File: src/rtl/id_ex_hazard_stage.sv
// ----------------------------------------------------------------------------
// id_ex_hazard_stage
//
// ID/EX pipeline register for the MIPS_Processor datapath, with load-use
// hazard detection. The stage:
//   - registers the decoded control, operands and register indices for EX,
//   - raises stall_o (combinationally) so that PC and IF/ID hold when the
//     instruction in decode needs the result of a load that is now in EX,
//   - loads a bubble on a stall or a flush, and freezes while hold_i is high.
//     A flush that arrives while the stage is held is remembered and applied
//     on the first edge without hold.
//
// Optional feature macro: ID_EX_PERF_CNT_EN
//   When defined, adds saturating stall/flush event counters on the
//   stall_cnt_o and flush_cnt_o ports. When undefined, neither the counters
//   nor their ports exist.
// ----------------------------------------------------------------------------
module id_ex_hazard_stage #(
  parameter int DATA_WIDTH     = 32,
  parameter int REG_ADDR_WIDTH = 5,
  parameter int ALU_OP_WIDTH   = 4,
  parameter int CNT_WIDTH      = 16
) (
  input  logic                      clk,
  input  logic                      reset,

  // Decode-side inputs
  input  logic                      id_valid_i,
  input  logic [6:0]                id_ctrl_i,
  input  logic [ALU_OP_WIDTH-1:0]   id_alu_op_i,
  input  logic [DATA_WIDTH-1:0]     id_rd1_i,
  input  logic [DATA_WIDTH-1:0]     id_rd2_i,
  input  logic [DATA_WIDTH-1:0]     id_imm_i,
  input  logic [DATA_WIDTH-1:0]     id_pc4_i,
  input  logic [REG_ADDR_WIDTH-1:0] id_rs_i,
  input  logic [REG_ADDR_WIDTH-1:0] id_rt_i,
  input  logic                      id_uses_rt_i,
  input  logic [REG_ADDR_WIDTH-1:0] id_wreg_i,

  // Pipeline control
  input  logic                      flush_i,
  input  logic                      hold_i,
  output logic                      stall_o,

  // Execute-side outputs
  output logic                      ex_valid_o,
  output logic [6:0]                ex_ctrl_o,
  output logic [ALU_OP_WIDTH-1:0]   ex_alu_op_o,
  output logic [DATA_WIDTH-1:0]     ex_rd1_o,
  output logic [DATA_WIDTH-1:0]     ex_rd2_o,
  output logic [DATA_WIDTH-1:0]     ex_imm_o,
  output logic [DATA_WIDTH-1:0]     ex_pc4_o,
  output logic [REG_ADDR_WIDTH-1:0] ex_rs_o,
  output logic [REG_ADDR_WIDTH-1:0] ex_rt_o,
  output logic [REG_ADDR_WIDTH-1:0] ex_wreg_o
`ifdef ID_EX_PERF_CNT_EN
  ,
  output logic [CNT_WIDTH-1:0]      stall_cnt_o,
  output logic [CNT_WIDTH-1:0]      flush_cnt_o
`endif
);

  // Control vector layout: {jal, shift, reg_write, mem_to_reg, mem_read,
  // mem_write, alu_src}. Only mem_read matters to hazard detection.
  localparam int CTRL_MEM_READ = 2;

  // What the stage does on the coming clock edge, in priority order.
  typedef enum logic [1:0] {
    ACT_HOLD,   // downstream cannot accept: freeze everything
    ACT_FLUSH,  // kill the decode slot (now or remembered from a hold)
    ACT_STALL,  // load-use: insert a bubble, IF/ID re-presents the consumer
    ACT_LOAD    // normal advance
  } action_e;

  // --------------------------------------------------------------------------
  // State registers
  // --------------------------------------------------------------------------
  logic                      valid_q,    valid_d;
  logic [6:0]                ctrl_q,     ctrl_d;
  logic [ALU_OP_WIDTH-1:0]   alu_op_q,   alu_op_d;
  logic [DATA_WIDTH-1:0]     rd1_q,      rd1_d;
  logic [DATA_WIDTH-1:0]     rd2_q,      rd2_d;
  logic [DATA_WIDTH-1:0]     imm_q,      imm_d;
  logic [DATA_WIDTH-1:0]     pc4_q,      pc4_d;
  logic [REG_ADDR_WIDTH-1:0] rs_q,       rs_d;
  logic [REG_ADDR_WIDTH-1:0] rt_q,       rt_d;
  logic [REG_ADDR_WIDTH-1:0] wreg_q,     wreg_d;
  logic                      flush_pend_q, flush_pend_d;

  logic    load_use;
  action_e action;

  // --------------------------------------------------------------------------
  // Hazard detection
  // --------------------------------------------------------------------------

  // Load-use: the load in EX writes a non-zero register that decode reads.
  // rt only counts when the decoded instruction actually reads it.
  always_comb begin
    load_use = valid_q
             & ctrl_q[CTRL_MEM_READ]
             & (wreg_q != '0)
             & id_valid_i
             & ((wreg_q == id_rs_i) | (id_uses_rt_i & (wreg_q == id_rt_i)));
  end

  // A flush (current or pending) outranks the stall: the consumer is being
  // killed anyway, so there is no reason to hold PC and IF/ID for it.
  assign stall_o = hold_i | (load_use & ~flush_i & ~flush_pend_q);

  // Select the edge action in priority order hold > flush > stall > load.
  always_comb begin
    if (hold_i) begin
      action = ACT_HOLD;
    end else if (flush_i | flush_pend_q) begin
      action = ACT_FLUSH;
    end else if (load_use) begin
      action = ACT_STALL;
    end else begin
      action = ACT_LOAD;
    end
  end

  // --------------------------------------------------------------------------
  // Next-state logic
  // --------------------------------------------------------------------------

  // Build the next contents of the stage from the selected action.
  always_comb begin
    // NOTE: every signal driven here gets a default first, so no path can
    // leave one unassigned and infer a latch.
    valid_d      = valid_q;
    ctrl_d       = ctrl_q;
    alu_op_d     = alu_op_q;
    rd1_d        = rd1_q;
    rd2_d        = rd2_q;
    imm_d        = imm_q;
    pc4_d        = pc4_q;
    rs_d         = rs_q;
    rt_d         = rt_q;
    wreg_d       = wreg_q;
    flush_pend_d = flush_pend_q;

    unique case (action)
      ACT_HOLD: begin
        // Contents stay put; a flush seen now is applied once hold drops.
        if (flush_i) flush_pend_d = 1'b1;
      end
      ACT_FLUSH, ACT_STALL: begin
        // Bubble: fully zeroed so it can never write registers or memory.
        valid_d  = 1'b0;
        ctrl_d   = '0;
        alu_op_d = '0;
        rd1_d    = '0;
        rd2_d    = '0;
        imm_d    = '0;
        pc4_d    = '0;
        rs_d     = '0;
        rt_d     = '0;
        wreg_d   = '0;
        if (action == ACT_FLUSH) flush_pend_d = 1'b0;
      end
      ACT_LOAD: begin
        valid_d  = id_valid_i;
        // Control is squashed for an empty decode slot so that ctrl is
        // all-zero whenever valid is low.
        ctrl_d   = id_valid_i ? id_ctrl_i : '0;
        alu_op_d = id_alu_op_i;
        rd1_d    = id_rd1_i;
        rd2_d    = id_rd2_i;
        imm_d    = id_imm_i;
        pc4_d    = id_pc4_i;
        rs_d     = id_rs_i;
        rt_d     = id_rt_i;
        wreg_d   = id_wreg_i;
      end
      default: ;
    endcase
  end

  // --------------------------------------------------------------------------
  // Registers
  // --------------------------------------------------------------------------

  // Pipeline register with asynchronous clear.
  always_ff @(posedge clk or posedge reset) begin
    if (reset) begin
      valid_q      <= 1'b0;
      ctrl_q       <= '0;
      alu_op_q     <= '0;
      rd1_q        <= '0;
      rd2_q        <= '0;
      imm_q        <= '0;
      pc4_q        <= '0;
      rs_q         <= '0;
      rt_q         <= '0;
      wreg_q       <= '0;
      flush_pend_q <= 1'b0;
    end else begin
      // NOTE: non-blocking assignments so every register samples the
      // pre-edge value of its neighbours, independent of statement order.
      valid_q      <= valid_d;
      ctrl_q       <= ctrl_d;
      alu_op_q     <= alu_op_d;
      rd1_q        <= rd1_d;
      rd2_q        <= rd2_d;
      imm_q        <= imm_d;
      pc4_q        <= pc4_d;
      rs_q         <= rs_d;
      rt_q         <= rt_d;
      wreg_q       <= wreg_d;
      flush_pend_q <= flush_pend_d;
    end
  end

  assign ex_valid_o  = valid_q;
  assign ex_ctrl_o   = ctrl_q;
  assign ex_alu_op_o = alu_op_q;
  assign ex_rd1_o    = rd1_q;
  assign ex_rd2_o    = rd2_q;
  assign ex_imm_o    = imm_q;
  assign ex_pc4_o    = pc4_q;
  assign ex_rs_o     = rs_q;
  assign ex_rt_o     = rt_q;
  assign ex_wreg_o   = wreg_q;

`ifdef ID_EX_PERF_CNT_EN
  // --------------------------------------------------------------------------
  // Performance counters
  // --------------------------------------------------------------------------
  logic [CNT_WIDTH-1:0] stall_cnt_q, stall_cnt_d;
  logic [CNT_WIDTH-1:0] flush_cnt_q, flush_cnt_d;

  // Count stall and flush edges, saturating at all-ones.
  always_comb begin
    stall_cnt_d = stall_cnt_q;
    flush_cnt_d = flush_cnt_q;
    if ((action == ACT_STALL) && (stall_cnt_q != '1)) begin
      stall_cnt_d = stall_cnt_q + CNT_WIDTH'(1);
    end
    if ((action == ACT_FLUSH) && (flush_cnt_q != '1)) begin
      flush_cnt_d = flush_cnt_q + CNT_WIDTH'(1);
    end
  end

  // Counter registers with asynchronous clear.
  always_ff @(posedge clk or posedge reset) begin
    if (reset) begin
      stall_cnt_q <= '0;
      flush_cnt_q <= '0;
    end else begin
      stall_cnt_q <= stall_cnt_d;
      flush_cnt_q <= flush_cnt_d;
    end
  end

  assign stall_cnt_o = stall_cnt_q;
  assign flush_cnt_o = flush_cnt_q;
`endif

endmodule

File: config.mk
export PLATFORM = asap7
export DESIGN_NAME = id_ex_hazard_stage
export DESIGN_NICKNAME = d
export VERILOG_FILES = /design/src/rtl/id_ex_hazard_stage.sv
export SDC_FILE = /design/constraint.sdc
export NUM_CORES = 1
export LEC_CHECK = 0
export BUFFER_PORTS_ARGS = -buffer_cell BUFx2_ASAP7_75t_R
export CAP_MARGIN = 40
export CORE_ASPECT_RATIO = 0.8
export CORE_MARGIN = 1.5
export CORE_UTILIZATION = 44
export CORNER = TC
export DETAILED_ROUTE_END_ITERATION = 10
export MAX_ROUTING_LAYER = M5
export PLACE_DENSITY = 0.88
export RECOVER_POWER = 25
export SLEW_MARGIN = 20
export SYNTH_ARGS = -nofsm -noshare
export SYNTH_HDL_FRONTEND = slang
export SYNTH_SLANG_ARGS = --single-unit
export TNS_END_PERCENT = 100
File: constraint.sdc
# times in ps, capacitances in fF
create_clock -name clk -period 470 [get_ports clk]
set_clock_uncertainty 5 [all_clocks]
set_input_delay 70.5 -clock clk [delete_from_list [all_inputs] [get_ports clk]]
set_output_delay 70.5 -clock clk [all_outputs]
set_load 2 [all_outputs]
File: asap7_excerpts/config.mk
# Some lines of asap7/config.mk
# The design's config.mk overrides what is set with ?=.
export DONT_USE_CELLS          = *x1p*_ASAP7* *xp*_ASAP7*
export DONT_USE_CELLS          += SDF* ICG*
export IO_PLACER_H             ?= M4
export IO_PLACER_V             ?= M5
export PLACE_DENSITY ?= 0.60
export MIN_ROUTING_LAYER       ?= M2
export MIN_CLK_ROUTING_LAYER   ?= M4
export MAX_ROUTING_LAYER       ?= M7
File: asap7_excerpts/tech.lef
# Some lines of asap7/lef/asap7_tech_1x_201209.lef
LAYER M1
  TYPE ROUTING ;
  DIRECTION VERTICAL ;
  PITCH 0.036 ;
  WIDTH 0.018 ;
END M1
LAYER M2
  TYPE ROUTING ;
  DIRECTION HORIZONTAL ;
  WIDTH 0.018 ;
  PITCH 0.045 0.036 ;
END M2
LAYER M3
  TYPE ROUTING ;
  DIRECTION VERTICAL ;
  PITCH 0.036 ;
  WIDTH 0.018 ;
END M3
LAYER M4
  TYPE ROUTING ;
  DIRECTION HORIZONTAL ;
  PITCH 0.048 ;
  WIDTH 0.024 ;
END M4
LAYER M5
  TYPE ROUTING ;
  DIRECTION VERTICAL ;
  PITCH 0.048 ;
  WIDTH 0.024 ;
END M5
LAYER M6
  TYPE ROUTING ;
  DIRECTION HORIZONTAL ;
  PITCH 0.064 ;
  WIDTH 0.032 ;
END M6
LAYER M7
  TYPE ROUTING ;
  DIRECTION VERTICAL ;
  PITCH 0.064 ;
  WIDTH 0.032 ;
  TYPE ROUTING ;
  DIRECTION VERTICAL ;
END M7
# Some lines of asap7/lef/asap7sc7p5t_28_R_1x_220121a.lef
SITE asap7sc7p5t
  CLASS CORE ;
  SIZE 0.054 BY 0.270 ;
END asap7sc7p5t
File: asap7_excerpts/setRC.tcl
# Some lines of asap7/setRC.tcl
# kohm/um and fF/um, for estimates until the routed wires are extracted.
set_layer_rc -layer M2 -resistance 4.62311E-02 -capacitance 1.84542E-01
set_layer_rc -layer M3 -resistance 3.63251E-02 -capacitance 1.53955E-01
set_layer_rc -layer M4 -resistance 2.03083E-02 -capacitance 1.89434E-01
set_layer_rc -layer M5 -resistance 1.93005E-02 -capacitance 1.71593E-01
set_layer_rc -layer M6 -resistance 1.18619E-02 -capacitance 1.76146E-01
set_layer_rc -layer M7 -resistance 1.25311E-02 -capacitance 1.47030E-01
set_wire_rc -signal -resistance 3.23151E-02 -capacitance 1.73323E-01
set_wire_rc -clock -resistance 5.13971E-02 -capacitance 1.44549E-01
File: asap7_excerpts/cells.lib
/* Parts of the Liberty data used for synthesis and timing (excerpt, values as in the source).
   Cells: for some kinds of gate, the type with the most instances after synthesis of run 1. Some
   cells of the worst setup path after synthesis of run 1 are included. Delay tables are given for
   some arcs of that path. The other tables are samples, cut to their first index points. All files
   have the units and conditions of the first. Other cells, attributes and tables are omitted. */
/* asap7/lib/NLDM/asap7sc7p5t_AO_RVT_TT_nldm_211120.lib.gz */
library (asap7sc7p5t_AO_RVT_TT_nldm_211120) {
  delay_model : table_lookup;
  capacitive_load_unit (1,ff);
  leakage_power_unit : "1pW";
  time_unit : "1ps";
  voltage_unit : "1V";
  input_threshold_pct_fall : 50;
  input_threshold_pct_rise : 50;
  nom_temperature : 25;
  nom_voltage : 0.7;
  output_threshold_pct_fall : 50;
  output_threshold_pct_rise : 50;
  slew_lower_threshold_pct_fall : 10;
  slew_lower_threshold_pct_rise : 10;
  slew_upper_threshold_pct_fall : 90;
  slew_upper_threshold_pct_rise : 90;
  operating_conditions (PVT_0P7V_25C) {
    process : 1;
    temperature : 25;
    voltage : 0.7;
  }
  power_lut_template (power_template_7x7_x1) {
    variable_1 : input_transition_time;
    variable_2 : total_output_net_capacitance;
  }
  cell (AO32x1_ASAP7_75t_R) {
    area : 0.11664;
    leakage_power () {
      value : 118.948;
    }
    pin (Y) {
      direction : output;
      function : "(A1 * A2 * A3) + (B1 * B2)";
      max_capacitance : 46.08;
      internal_power () {
        related_pin : "B2";
        when : "(!A1 * !A2 * !A3 * B1)";
        rise_power (power_template_7x7_x1) {
          index_1 ("5, 10");
          index_2 ("0.72, 1.44");
          values ( \
            "0.102733, 0.106459", \
            "0.100209, 0.103892" \
          );
        }
      }
    }
    pin (A1) {
      direction : input;
      capacitance : 0.502399;
    }
    pin (A2) {
      direction : input;
      capacitance : 0.416872;
    }
    pin (A3) {
      direction : input;
      capacitance : 0.465327;
    }
    pin (B1) {
      direction : input;
      capacitance : 0.443051;
    }
    pin (B2) {
      direction : input;
      capacitance : 0.401133;
    }
  }
}
/* asap7/lib/NLDM/asap7sc7p5t_INVBUF_RVT_TT_nldm_220122.lib.gz */
library (asap7sc7p5t_INVBUF_RVT_TT_nldm_211120) {
  cell (BUFx2_ASAP7_75t_R) {
    area : 0.0729;
    leakage_power () {
      value : 136.426;
    }
    pin (Y) {
      direction : output;
      function : "A";
      max_capacitance : 92.16;
    }
    pin (A) {
      direction : input;
      capacitance : 0.534279;
    }
  }
  cell (INVx1_ASAP7_75t_R) {
    area : 0.04374;
    leakage_power () {
      value : 51.1588;
    }
    pin (Y) {
      direction : output;
      function : "!A";
      max_capacitance : 46.08;
    }
    pin (A) {
      direction : input;
      capacitance : 0.619928;
    }
  }
}
/* asap7/lib/NLDM/asap7sc7p5t_SEQ_RVT_TT_nldm_220123.lib */
library (asap7sc7p5t_SEQ_RVT_TT_nldm_220123) {
  power_lut_template (passive_power_template_7x1) {
    variable_1 : input_transition_time;
  }
  cell (DFFASRHQNx1_ASAP7_75t_R) {
    area : 0.37908;
    leakage_power () {
      value : 288.555;
    }
    pin (QN) {
      direction : output;
      function : "IQN";
      max_capacitance : 46.08;
    }
    pin (CLK) {
      direction : input;
      capacitance : 0.462899;
      internal_power () {
        when : "(!D * !RESETN * !SETN * !QN)";
        rise_power (passive_power_template_7x1) {
          index_1 ("5, 10");
          values ( \
            "0.267014, 0.264108" \
          );
        }
      }
    }
    pin (D) {
      direction : input;
      capacitance : 0.561679;
    }
    pin (RESETN) {
      direction : input;
      capacitance : 0.73979;
    }
    pin (SETN) {
      direction : input;
      capacitance : 1.07945;
    }
    ff (IQN,IQNN) {
      clear : "!SETN";
      clocked_on : "CLK";
      next_state : "!D";
      preset : "!RESETN";
    }
  }
}
/* asap7/lib/NLDM/asap7sc7p5t_SIMPLE_RVT_TT_nldm_211120.lib.gz */
library (asap7sc7p5t_SIMPLE_RVT_TT_nldm_211120) {
  lu_table_template (delay_template_7x7_x1) {
    variable_1 : input_net_transition;
    variable_2 : total_output_net_capacitance;
  }
  cell (NAND2x1_ASAP7_75t_R) {
    area : 0.08748;
    pin (Y) {
      direction : output;
      function : "(!A) + (!B)";
      max_capacitance : 46.08;
      timing () {
        related_pin : "B";
        timing_sense : negative_unate;
        timing_type : combinational;
        cell_rise (delay_template_7x7_x1) {
          index_1 ("5, 10, 20, 40, 80, 160, 320");
          index_2 ("0.72, 1.44, 2.88, 5.76, 11.52, 23.04, 46.08");
          values ( \
            "8.419, 11.4826, 17.3441, 28.825, 51.5979, 97.0323, 187.847", \
            "10.162, 13.1686, 19.0423, 30.5922, 53.3917, 98.8044, 189.635", \
            "13.3084, 16.7799, 22.6515, 34.1504, 57.0868, 102.469, 193.251", \
            "17.7759, 22.5123, 29.8862, 41.8162, 64.6018, 110.272, 200.694", \
            "24.1527, 30.6965, 40.686, 55.8825, 79.3889, 124.63, 215.237", \
            "33.4962, 42.2914, 56.0224, 77.1194, 108.249, 155.287, 246.146", \
            "47.5216, 58.9688, 78.0247, 106.629, 149.89, 212.137, 307.112" \
          );
        }
      }
    }
    pin (A) {
      direction : input;
      capacitance : 0.990183;
    }
    pin (B) {
      direction : input;
      capacitance : 0.990331;
    }
  }
  cell (OR5x1_ASAP7_75t_R) {
    area : 0.11664;
    pin (Y) {
      direction : output;
      function : "(A) + (B) + (C) + (D) + (E)";
      max_capacitance : 46.08;
      timing () {
        related_pin : "C";
        timing_sense : positive_unate;
        timing_type : combinational;
        cell_fall (delay_template_7x7_x1) {
          index_1 ("5, 10, 20, 40, 80, 160, 320");
          index_2 ("0.72, 1.44, 2.88, 5.76, 11.52, 23.04, 46.08");
          values ( \
            "43.0348, 47.5751, 54.8242, 66.6973, 87.219, 125.387, 200.241", \
            "44.1317, 48.6544, 55.9246, 67.7961, 88.3239, 126.508, 201.35", \
            "46.1618, 50.6988, 57.9767, 69.8347, 90.3825, 128.526, 203.373", \
            "50.0224, 54.5835, 61.8386, 73.7033, 94.2386, 132.428, 207.255", \
            "56.4011, 61.1034, 68.5777, 80.5696, 101.269, 139.418, 214.275", \
            "65.8652, 70.776, 78.4537, 90.8087, 111.851, 150.493, 225.353", \
            "80.3674, 85.7189, 93.9004, 106.673, 128.13, 166.921, 242.318" \
          );
        }
      }
    }
    pin (A) {
      direction : input;
      capacitance : 0.516661;
    }
    pin (B) {
      direction : input;
      capacitance : 0.469667;
    }
    pin (C) {
      direction : input;
      capacitance : 0.468006;
    }
    pin (D) {
      direction : input;
      capacitance : 0.468636;
    }
    pin (E) {
      direction : input;
      capacitance : 0.505944;
    }
  }
}
[Word level (Yosys, flattened, before mapping)]
Index checks and enable logic that the tools add are counted.
Operators by class
  $add $sub $neg: 0
  multiply operators: 0
  shifts and indexed selects: 0
  muxes and demuxes: 17
  reductions and logical operators: 6
  divide/modulo/power cells: 0
  equal/unequal tests: 7
  bitwise gates (word level): 12
  magnitude comparators: 0
Operators by type and width (number)
  32-bit case mux with 2 select lines: 4
  5-bit case mux with 2 select lines: 3
  7-bit case mux with 2 select lines: 1
  5-bit == test: 2
  4-bit case mux with 2 select lines: 1
  1-bit bitwise AND: 7
  7-bit 2-to-1 mux: 1
  5-bit nonzero test: 1
  2-bit == test, second input constant: 2
  2-bit 2-to-1 mux: 2
  2-bit inequality test, second input constant: 2
  1-bit case mux with 2 select lines: 2
  2-bit nonzero test: 2
  1-bit 2-to-1 mux: 3
  1-bit bitwise OR: 3
  3-bit AND reduction: 1
  2-bit by 1-bit == test with 1-bit output, second input constant: 1
  2-bit zero test: 1
  1-bit inverter: 2
  2-bit OR reduction: 1
Storage, ports and cells
  input bits: 160
  bits in registers: 156
  word-level logic and storage cells: 53
  RAM bits: 0
  memories: 0
  bits in read-only memories: 0
  bits in latches: 0
  output and inout bits: 156

[Depth between registers and ports, before layout]
Gate-level depths: netlist of run 1.
  word-level depth: 11
  gate-level depth with buffers: 7
  depth with buffers taken out: 5

[Worst setup path before layout of run 1]
No wires, ideal clock.
  path kind: reg-to-output
  start point: register wreg_q[1] (netlist: ex_wreg_o[1])
  end point: output port stall_o
  arrival: 230.0 ps
  required time: 394.5 ps
  path buffers: 1
  setup slack: 164.5 ps
  cell stages (with the launch flop): 6
  cell sequence: DFFASRHQNx1 > XNOR2x2 > OR5x1 > AO21x2 > BUFx2 > NAND2x1
Between the ends
  cells in the longest elaborated chain, start to end: 7
Ends and longest elaborated chain
  start, declared: line 87  | logic [REG_ADDR_WIDTH-1:0] wreg_q, wreg_d;
  start signal, assigned: line 211  | wreg_q <= wreg_d;
  5-bit == test or 5-bit nonzero test (tied branches): line 104, 102
  1-bit bitwise AND (on tied branches): line 104, 102
  1-bit bitwise OR or 1-bit bitwise AND (tied branches): line 104, 103
  1-bit bitwise AND *: line 104  | & ((wreg_q == id_rs_i) | (id_uses_rt_i & (wreg_q == id_rt_i)));
  1-bit bitwise AND * (2 in a row): line 109  | assign stall_o = hold_i | (load_use & ~flush_i & ~flush_pend_q);
  1-bit bitwise OR *: line 109
  end, declared: line 43  | output logic stall_o,
Every way passes the cells marked *; elsewhere a longest branch is shown, timed or not.

[Final worst setup path of run 1]
  start point: register wreg_q[0] (netlist: ex_wreg_o[0])
  end point: register rd1_q[15] (netlist: ex_rd1_o[15])
Between the ends
  cells in the longest elaborated chain, start to end: 10
Ends and longest elaborated chain
  5-bit == test or 5-bit nonzero test (tied branches): line 104, 102
  1-bit bitwise AND (on tied branches): line 104, 102
  1-bit bitwise OR or 1-bit bitwise AND (tied branches): line 104, 103
  1-bit bitwise AND *: line 104
  1-bit 2-to-1 mux *: line 117  | end else if (load_use) begin
  2-bit 2-to-1 mux *: line 115  | end else if (flush_i | flush_pend_q) begin
  2-bit 2-to-1 mux *: line 113  | if (hold_i) begin
  2-bit by 1-bit == test with 1-bit output or 2-bit == test (tied branches): line 144  | unique case (action)
  2-bit OR reduction: line 144
  32-bit case mux with 2 select lines or 2-bit nonzero test (tied branches)
  end signal, assigned: line 205  | rd1_q <= rd1_d;
  end, declared: line 81  | logic [DATA_WIDTH-1:0] rd1_q, rd1_d;
Marked as above.
A chain may end at the register's enable or synchronous reset.

[The excerpt's cells in the synthesized netlist of run 1]
Instances and area
  INVx1: number 159, area 6.955 µm²
  DFFASRHQNx1: number 156, area 59.136 µm²
  AO32x1: number 155, area 18.079 µm²
  BUFx2: number 34, area 2.479 µm²
  OR5x1: number 3, area 0.350 µm²
  NAND2x1: number 3, area 0.262 µm²
  types not in the excerpt (9): number 32, area 4.243 µm²
  total: number 542, area 91.504 µm²

[Slew, load and delay along the worst setup path after synthesis of run 1]
No wires, ideal clock.
Launch
  path kind: reg-to-output
  launch clock arrival: 0.0 ps
Arc by arc
  DFFASRHQNx1: timing arc CLK to QN, transitions rise to rise, slew at the input 0.0 ps, fanout 4, load 3.57 fF, arc delay 66.7 ps, output arrival 66.7 ps
  XNOR2x2: timing arc A to Y, transitions rise to fall, slew at the input 45.1 ps, fanout 1, load 0.47 fF, arc delay 41.6 ps, output arrival 108.3 ps
  OR5x1: timing arc C to Y, transitions fall to fall, slew at the input 9.1 ps, fanout 1, load 0.55 fF, arc delay 42.9 ps, output arrival 151.1 ps
  AO21x2: timing arc A1 to Y, transitions fall to fall, slew at the input 14.9 ps, fanout 3, load 2.94 fF, arc delay 30.9 ps, output arrival 182.0 ps
  BUFx2: timing arc A to Y, transitions fall to fall, slew at the input 16.4 ps, fanout 10, load 4.71 fF, arc delay 28.8 ps, output arrival 210.8 ps
  NAND2x1: timing arc B to Y, transitions fall to rise, slew at the input 20.3 ps, fanout 1, load 2.00 fF, arc delay 19.2 ps, output arrival 230.0 ps
End of the path
  arrival: 230.0 ps
  required time: 394.5 ps
  setup slack: 164.5 ps

==> impl_metrics.json, run 1 <==
{
  "status": "finished with violations",
  "violations": "slew limit",
  "initial_utilization_pct": 44.8,
  "area_growth_pct": 46.7,
  "dieArea_um2": 304,
  "gr-usage-m4_pct": 6.99,
  "holdBufCountCts": 0,
  "fin_setup_tns_ps": 0,
  "num_rows": 47,
  "grt_usage_pct": 13.2,
  "required_ps": 539,
  "fp.dieW_um": 19.1,
  "cp_max_fo": 155,
  "worst_pin_slew_ps": 486,
  "period_share_pct": 92.0,
  "slowest_delay_ps": 78,
  "p_leak_uw": 0.0889,
  "drt_iter0_drc": 357,
  "netlist_area_um2": 91.5,
  "max_slew_margin_pct": -51.8,
  "grt_pass1_vias": 6979,
  "clk_latency_ps": 83,
  "placed_cells": 1062,
  "cts_root_buffer": "BUFx4",
  "grt-busiest-layer": "M2",
  "clock_power_share_pct": 43.4,
  "ys_warn_count": 1,
  "cpLargestDelayFamily": "compound AO/OA/AOI/OAI gates",
  "wire_per_inst_um": 2.34,
  "multi_input_area_um2": 20.8,
  "diodes": 0,
  "clock.fmax_mhz": 2310,
  "die_h_um": 15.9,
  "final_common_cell": "BUFx2",
  "netlist-cell-type-count": 15,
  "ff2ff_setup_slack_ps": 38,
  "grt-ovfl-total": 0,
  "critPathBufInv": 1,
  "power.share.sequential_pct": 36.3,
  "core_area_um2": 204,
  "grt_pass1_wl_mm": 3.88,
  "route.detailed.drc": 0,
  "io_buffers": 315,
  "p_sw_uw": 258,
  "pre_cts_slack_ps": 147,
  "start_kind": "flip-flop",
  "ys_seq_area_share_pct": 64.6,
  "m2_usage_pct": 21.1,
  "htree_levels": 4,
  "layout.nets": 1265,
  "intPower_uw": 576,
  "setup_ws_ps": 37.6,
  "crit_chain": "XNOR2x2, OR5x1, AO21x2, BUFx10, AO32x1",
  "drive_gt1_share_pct": 43.3,
  "cap_violations": 0,
  "cts_tree": "built",
  "finalHoldViolCount": 0,
  "boundaryPins": 316,
  "routed_wl_mm": 2.84,
  "drv_slew": 208,
  "p_sw_share_pct": 30.9,
  "cp-end-kind": "flip-flop",
  "final_cells": 1212,
  "clk_pin_slew_ps": 16,
  "finalSetupViolCount": 0,
  "avgSynthCellArea_um2": 0.169,
  "crit_type": "flip-flop to flip-flop",
  "rsz0062_at_grt": "false",
  "ys_ff_latch": 156,
  "post-cts-setup-buffers": 0,
  "vias": 8316,
  "p_per_area_mw_per_mm2": 6210,
  "layout_common_cells": "BUFx2, INVx1, DFFASRHQNx1, TIEHIx1, AO32x1",
  "crit_arrival_ps": 501,
  "seq_area_um2": 59.1,
  "critPathSlowestCell": "AO32x1",
  "via_per_inst": 6.86,
  "cts-buffers-inserted": 17,
  "dpl.hpwl_mm": 1.93,
  "use_m3_pct": 18.5,
  "clockBufferDepth": 2,
  "cts.sinks": 156,
  "ant_nets": 0,
  "ir_worst_vdd_v": 0.00349,
  "routabilityCongestion": 0.638,
  "syn_inst": 542,
  "cts.repair.resized": 0,
  "drtPass1Iterations": 4,
  "hold_path_class": "primary input to flip-flop",
  "grt_max_degree": 157,
  "post-route-min-period_ps": 432,
  "fill_cells": 873,
  "pwr-share-comb_pct": 20.3
}
[flip-flops by register name (all words and copies together), names as in the netlist]
signal and flops:
ex_alu_op_o 4, ex_wreg_o 5, ex_rd1_o 32, ex_rd2_o 32, ex_pc4_o 32, ex_rt_o 5, flush_pend_q 1, ex_rs_o 5
ex_valid_o 1, ex_ctrl_o 7, ex_imm_o 32
[final timing paths]
check                        startpoint      endpoint  cells past startpoint
setup / recovery           ex_wreg_o[0]  ex_rd1_o[15]                      5
hold / removal             id_rd2_i[22]  ex_rd2_o[22]                      2
setup reg to reg           ex_wreg_o[0]  ex_rd1_o[15]                      5
hold reg to reg            ex_imm_o[27]  ex_imm_o[27]                      2
max in group asynchronous         reset  ex_rd2_o[21]                      3
min in group asynchronous         reset    ex_rt_o[3]                      2
[Yosys cell counts (all sizes together)]
library cell / count / area, um^2
AND3: 1 / 0.0875
AND2: 2 / 0.175
DFFASRHQN: 156 / 59.1
AO21: 1 / 0.102
AND5: 1 / 0.117
BUF: 50 / 4.58
INV: 159 / 6.95
OR5: 3 / 0.350
XNOR2: 9 / 1.44
NAND2: 3 / 0.262
TIEHI: 1 / 0.0437
XOR2: 1 / 0.175
AO32: 155 / 18.1
[metrics by stage]
stage	area [um^2]	hold WS (ps)	utilization (%)	power [uW]
2_1_floorplan	98.3	67.2	-	393
3_3_place_gp	120	61.9	58.9	455
3_5_place_dp	120	62.3	58.9	458
4_1_cts	126	0.282	61.6	819
5_1_grt	134	0.0145	65.8	858
6_report	134	5.77	65.8	834
[routing by layer]
layer  routed length [um]  part of all wire (%)  vias to the layer above
M1                      -                     -                     2875
M2                    822                    29                     4279
M3                   1340                    47                      998
M4                    521                    18                      164
M5                    154                   5.4                        0
M6                      0                     0                        0
M7                      0                     0                        -
[cells by family after synthesis]
kind of cell | count (synthesis) | synth area share (%)
and+or+nand+nor | 10 | 1.08
AOI/OAI and AO/OA | 156 | 19.9
xor gates and xnor gates | 10 | 1.77
other | 1 | 0.0478
DFF | 156 | 64.6
buffers and inverters | 209 | 12.6
[power groups by stage]
stage	registers (uW)	logic (uW)	clock network (uW)
2_1_floorplan	307	86.0	0
3_3_place_gp	308	148	0
3_5_place_dp	308	150	0
4_1_cts	302	150	367
5_1_grt	303	177	378
6_report	302	169	362
[final cells by class]
cell class	count	area share, %
inverters	159	5.21
clock inverters	9	0.814
well taps	94	2.04
repair buffers	439	24.0
multi-input cells	176	15.5
clock buffers	23	3.30
tie cells	156	5.08
flip-flops and latches	156	44.0
Note: power is estimated with default switching activity, not from simulation.
==> inputs of run 2 (changes only) <==
Settings changed: ABC_AREA set to 1, CORE_UTILIZATION 44 to 47, PLACE_DENSITY 0.88 to 0.89.
==> run 2 against run 1 <==
- the run now ends clean
- register-to-register slack improved by 49 ps
- first-iteration DRC count decreased by 57%
- final cell count increased by 30%
- critical endpoint is now ex_imm_o[3]
- highest routed layer unchanged
==> impl_metrics.json, run 2 <==
{
  "netlist_area_um2": 113,
  "synthArstFlopShare_pct": 100,
  "htree_levels": 4,
  "layout.nets": 1623,
  "boundaryPins": 316,
  "post-route-min-period_ps": 383,
  "crit_path_start": "ex_wreg_o[4]",
  "rsz0062_at_grt": "false",
  "worstSetupPathDepth": 8,
  "ys_ff_latch": 156,
  "fp.dieW_um": 20.4,
  "final_area_um2": 160,
  "layout_common_cells": "BUFx2, INVx1, NAND2x1, OAI21x1",
  "cp-end-kind": "flip-flop",
  "routabilityCongestion": 0.627,
  "ys_warn_count": 1,
  "grt-ovfl-total": 0,
  "area_growth_pct": 41.1,
  "routed_wl_mm": 3.02,
  "dpl_cell_area_um2": 142,
  "ys.flop_type": "DFFASRHQNx1",
  "drt_iter0_drc": 152,
  "cts_root_buffer": "BUFx4",
  "cp_max_fo": 71,
  "via_per_inst": 5.84,
  "ir_worst_vdd_v": 0.00243,
  "ff2ff_setup_slack_ps": 87,
  "start_kind": "flip-flop",
  "cts.repair.resized": 0,
  "crit_chain": "XOR2x2, NAND2x1, NOR3x1, NOR2x1, OAI21x1, BUFx10, BUFx24, OAI21x1",
  "p_per_area_mw_per_mm2": 5460,
  "cap_violations": 0,
  "critPathSlowestCell": "DFFASRHQNx1",
  "initial_utilization_pct": 48.4,
  "netlist-cell-type-count": 18,
  "yosysMostFrequentCell": "INVx1",
  "yosys.area.top_type": "DFFASRHQNx1",
  "clk_latency_ps": 84,
  "drv_slew": 0,
  "clockBufferDepth": 2,
  "cts.sinks": 156,
  "max_slew_margin_pct": 7.05,
  "vias": 9195,
  "clk_pin_slew_ps": 16,
  "synthTopCellsByCount": "INVx1, NAND2x1, OAI21x1, DFFASRHQNx1, BUFx2",
  "period_share_pct": 81.5,
  "drtPass1Iterations": 4,
  "hold_path_class": "primary input to flip-flop",
  "cpLargestDelayFamily": "flip-flops",
  "cpMostUsedCell": "OAI21x1",
  "required_ps": 522,
  "wire_per_inst_um": 1.92,
  "ant_nets": 0,
  "status": "complete, no violations",
  "grt_pass1_wl_mm": 4.61,
  "avgSynthCellArea_um2": 0.134,
  "finalHoldViolCount": 0,
  "dieArea_um2": 344,
  "cts_tree": "built",
  "crit_arrival_ps": 435,
  "dpl.hpwl_mm": 2.11,
  "ys_top_cells_by_area": "DFFASRHQNx1, OAI21x1, NAND2x1, INVx1, BUFx12f",
  "grt_max_degree": 87,
  "endpoint": "ex_imm_o[3]",
  "reg2reg_depth": 8,
  "finalSetupViolCount": 0,
  "cts-buffers-inserted": 17,
  "crit_type": "flip-flop to flip-flop",
  "slowest_delay_ps": 77,
  "worst_pin_slew_ps": 297,
  "critPathBufInv": 2,
  "die_h_um": 16.9,
  "clock.fmax_mhz": 2610,
  "num_rows": 50,
  "route.detailed.drc": 0,
  "diodes": 0,
  "grt_usage_pct": 13.7,
  "ys_seq_area_share_pct": 52.2,
  "core_area_um2": 234,
  "io_buffers": 315,
  "final_common_cell": "BUFx2",
  "syn_inst": 843,
  "synth_top_area_share_pct": 52.2,
  "r2r-end": "ex_imm_o[3]",
  "fin_setup_tns_ps": 0,
  "drive_gt1_share_pct": 35.6,
  "grt_pass1_vias": 8917,
  "p_leak_uw": 0.114,
  "r2r_start": "ex_wreg_o[4]"
}
run 2: timing repair:
item / CTS / global route
setup buffers: 0 / 0
hold buffers: 145 / 10
setup endpoints to repair: 0 / 0
hold endpoints to repair: 145 / 9
run 2: area by class of cell:
cell class / count / area [um^2]
Multi-Input combinational cell: 344 / 35.6
Timing Repair Buffer: 482 / 36.1
Fill cell: 970 / 74.2
Clock buffer: 19 / 3.78
Tie cell: 156 / 6.82
Inverter: 306 / 13.4
Clock inverter: 12 / 2.08
Sequential cell: 156 / 59.1
Tap cell: 100 / 2.92
run 2: logic make-up after synthesis:
| kind of cell | Yosys count | share of synthesized area, % |
|---|---|---|
| XOR/XNOR | 10 | 1.42 |
| AO/OA/AOI/OAI | 158 | 16.3 |
| AND/OR/NAND/NOR | 176 | 13.7 |
| other | 1 | 0.0386 |
| flip-flops | 156 | 52.2 |
| buffers and inverters | 342 | 16.4 |
run 2: worst min-delay path by stage:
| stage | from | end | slack (ps) | depth (start not counted) |
|---|---|---|---|---|
| after floorplan | flush_pend_q | flush_pend_q | 54 | 1 |
| after global placement | flush_pend_q | flush_pend_q | 56 | 1 |
| after detailed placement | flush_pend_q | flush_pend_q | 59 | 1 |
| after CTS | id_rt_i[2] | ex_rt_o[2] | 0.2 | 3 |
| after global routing | id_rt_i[3] | ex_rt_o[3] | 0.4 | 3 |
| final | id_rt_i[3] | ex_rt_o[3] | 4 | 3 |
run 2: metrics by stage:
stage,setup WS [ps],hold slack [ps],power (uW),cells,util (%)
global route,91.6,0.358,899,1575,68.3
floorplan,191,54.4,438,998,-
global placement,131,56.4,496,1385,60.6
finish,86.7,3.81,872,1575,68.3
detailed placement,131,58.7,500,1386,60.8
CTS,101,0.229,872,1562,67.8
run 2: report_power, final:
| group | internal (uW) | total, uW | leakage (uW) | switching, uW |
|---|---|---|---|---|
| registers | 292 | 302 | 0.0239 | 9.69 |
| logic | 88.9 | 218 | 0.0828 | 129 |
| clock network | 182 | 352 | 0.00719 | 170 |
| total | 563 | 872 | 0.114 | 309 |
run 2: routing by layer:
layer  vias up  wire, um  global-route usage, %
M2        4770       920                   21.4
M6           0         0                      -
M7           -         0                      -
M3         812      1440                   21.3
M1        3445         -                      -
M5           0       178                   3.44
M4         168       485                   5.51
run 2: tightest hold or removal path, delay by kind of cell:
kind            cells  cell delay, ps
buf+inv             2              26
compound gates      1               9
==> inputs of run 3 (changes only) <==
Clock period 470 ps to 320 ps, I/O delays scaled along.
==> run 3 against run 2 <==
- the run now ends with capacitance limit, slew limit, setup timing unresolved
- utilization increased by 5.7 points
- first-iteration DRC count increased by 80%
- sequential power increased by 47%
- critical path type is now flip-flop to primary output
- largest cell class unchanged
==> impl_metrics.json, run 3 (synthesized netlist as in run 2, its figures left out) <==
{
  "status": "finished with violations",
  "violations": "capacitance limit, slew limit, setup timing",
  "worst_pin_slew_ps": 510,
  "finalSetupViolCount": 13,
  "clk_pin_slew_ps": 19,
  "grt_usage_pct": 15.6,
  "drv_slew": 56,
  "htree_levels": 4,
  "start_kind": "flip-flop",
  "route.m4.wl_um": 506,
  "grt_pass1_vias": 9813,
  "core_area_um2": 234,
  "clk_latency_ps": 86,
  "p_sw_uw": 486,
  "dieArea_um2": 344,
  "rsz0062_at_grt": "true",
  "final_util_pct": 74.0,
  "cts-buffers-inserted": 17,
  "drtPass1Iterations": 4,
  "ant_nets": 0,
  "cp-end-kind": "primary output",
  "ir_worst_vdd_v": 0.00371,
  "via_per_inst": 5.90,
  "cap_violations": 1,
  "wl_m3_mm": 1.79,
  "max_slew_margin_pct": -59.4,
  "wl_m2_mm": 1.01,
  "crit_arrival_ps": 283,
  "pwr-share-comb_pct": 27.2,
  "clock_power_share_pct": 39.7,
  "layout_common_cells": "BUFx2, INVx1, NAND2x1, OAI21x1",
  "layout.nets": 1791,
  "dpl_cell_area_um2": 143,
  "clock.fmax_mhz": 2980,
  "hold_slack_ps": 6.75,
  "grt_max_degree": 82,
  "final_area_um2": 173,
  "die_h_um": 16.9,
  "final_common_cell": "BUFx2",
  "post-route-min-period_ps": 336,
  "wire_per_inst_um": 2.00,
  "vias": 10289,
  "route.detailed.drc": 0,
  "fp.dieW_um": 20.4,
  "diodes": 0,
  "boundaryPins": 316,
  "clockBufferDepth": 2,
  "grt-ovfl-total": 0,
  "routed_wl_mm": 3.48,
  "p_sw_share_pct": 36.3,
  "p_leak_uw": 0.127,
  "fill_cells": 876,
  "area_growth_pct": 52.7,
  "fin_setup_tns_ps": -32.6,
  "cp_max_fo": 4,
  "dpl.hpwl_mm": 2.18,
  "setup_ws_ps": -15.9,
  "num_rows": 50,
  "grt_pass1_wl_mm": 5.23,
  "finalHoldViolCount": 0,
  "period_share_pct": 105,
  "power.share.sequential_pct": 33.2,
  "hold_path_class": "primary input to flip-flop",
  "cts_tree": "built",
  "cts.sinks": 156,
  "cts_root_buffer": "BUFx4",
  "io_buffers": 315,
  "drive_gt1_share_pct": 42.2,
  "initial_utilization_pct": 48.4,
  "crit_type": "flip-flop to primary output",
  "routabilityCongestion": 0.631,
  "pre_cts_slack_ps": 25.0,
  "required_ps": 267,
  "intPower_uw": 852,
  "p_per_area_mw_per_mm2": 7730,
  "drt_iter0_drc": 273
}
[run 3: changes by cell type in the layout (fill, tap and decap cells not counted)]
| cell | change |
|---|---|
| BUFx2 | +152 |
| BUFx3 | +10 |
| BUFx6f | +7 |
| CKINVDCx6p67 | +3 |
| CKINVDCx5p33 | -2 |
| INVx4 | -2 |
| BUFx10 | -1 |
| BUFx16f | -1 |
| BUFx5 | +1 |
| CKINVDCx8 | +1 |
| INVx5 | +1 |
[run 3: worst paths after layout]
kind | from | depth (start not counted) | slack, ps | endpoint
hold / removal | id_rd1_i[26] | 5 | 7 | ex_rd1_o[26]
min in group asynchronous | reset | 4 | 119 | ex_pc4_o[25]
max in group asynchronous | reset | 5 | -2 | ex_rd1_o[6]
setup reg to reg | ex_wreg_o[0] | 8 | 19 | ex_rd2_o[31]
hold reg to reg | ex_imm_o[7] | 3 | 62 | ex_imm_o[7]
setup / recovery | ex_wreg_o[0] | 6 | -16 | stall_o
[run 3: layout make-up]
| cell class | instances | area [um^2] | area share, % |
|---|---|---|---|
| Timing Repair Buffer | 650 | 48.8 | 28.2 |
| Sequential cell | 156 | 59.1 | 34.2 |
| Tap cell | 100 | 2.92 | 1.68 |
| Inverter | 306 | 13.4 | 7.75 |
| Multi-Input combinational cell | 344 | 35.6 | 20.6 |
| Clock inverter | 13 | 2.74 | 1.58 |
| Tie cell | 156 | 6.82 | 3.94 |
| Clock buffer | 19 | 3.65 | 2.11 |
[run 3: critical path, cell delays in order (launching register included)]
cell	delay, ps
DFFASRHQNx1	74
XOR2x2	37
NAND2x1	15
NOR3x1	17
NOR2x1	18
OAI21x1	12
BUFx3	23
[run 3: routing by layer]
layer  up-vias  part of all wire (%)  track usage, %
M1        3782                     -               -
M2        5369                    29            23.8
M3         954                    51            25.7
M4         184                    15            5.36
M5           0                   5.3            3.70
M6           0                     0               -
M7           -                     0               -
[run 3: power groups by stage]
stage,Clock [uW],Sequential (uW),Combinational [uW]
after detailed placement,0,453,285
after global placement,0,452,282
after floorplan,0,451,192
final,531,444,363
after global routing,552,445,379
after CTS,533,443,347
[run 3: what timing repair did]
item                                    4_1_cts  5_1_grt
gates cloned                                  0        0
hold buffers                                288       25
gates resized for setup                       1        0
pin swaps                                     1        1
setup buffers                                 3        0
endpoints found under the hold margin       206       62
endpoints found under the setup margin        1        1
[run 3: through the flow]
step	power, uW	instances
final	1340	1744
after global routing	1380	1744
after CTS	1320	1718
after detailed placement	738	1395
after global placement	733	1395
after floorplan	644	998
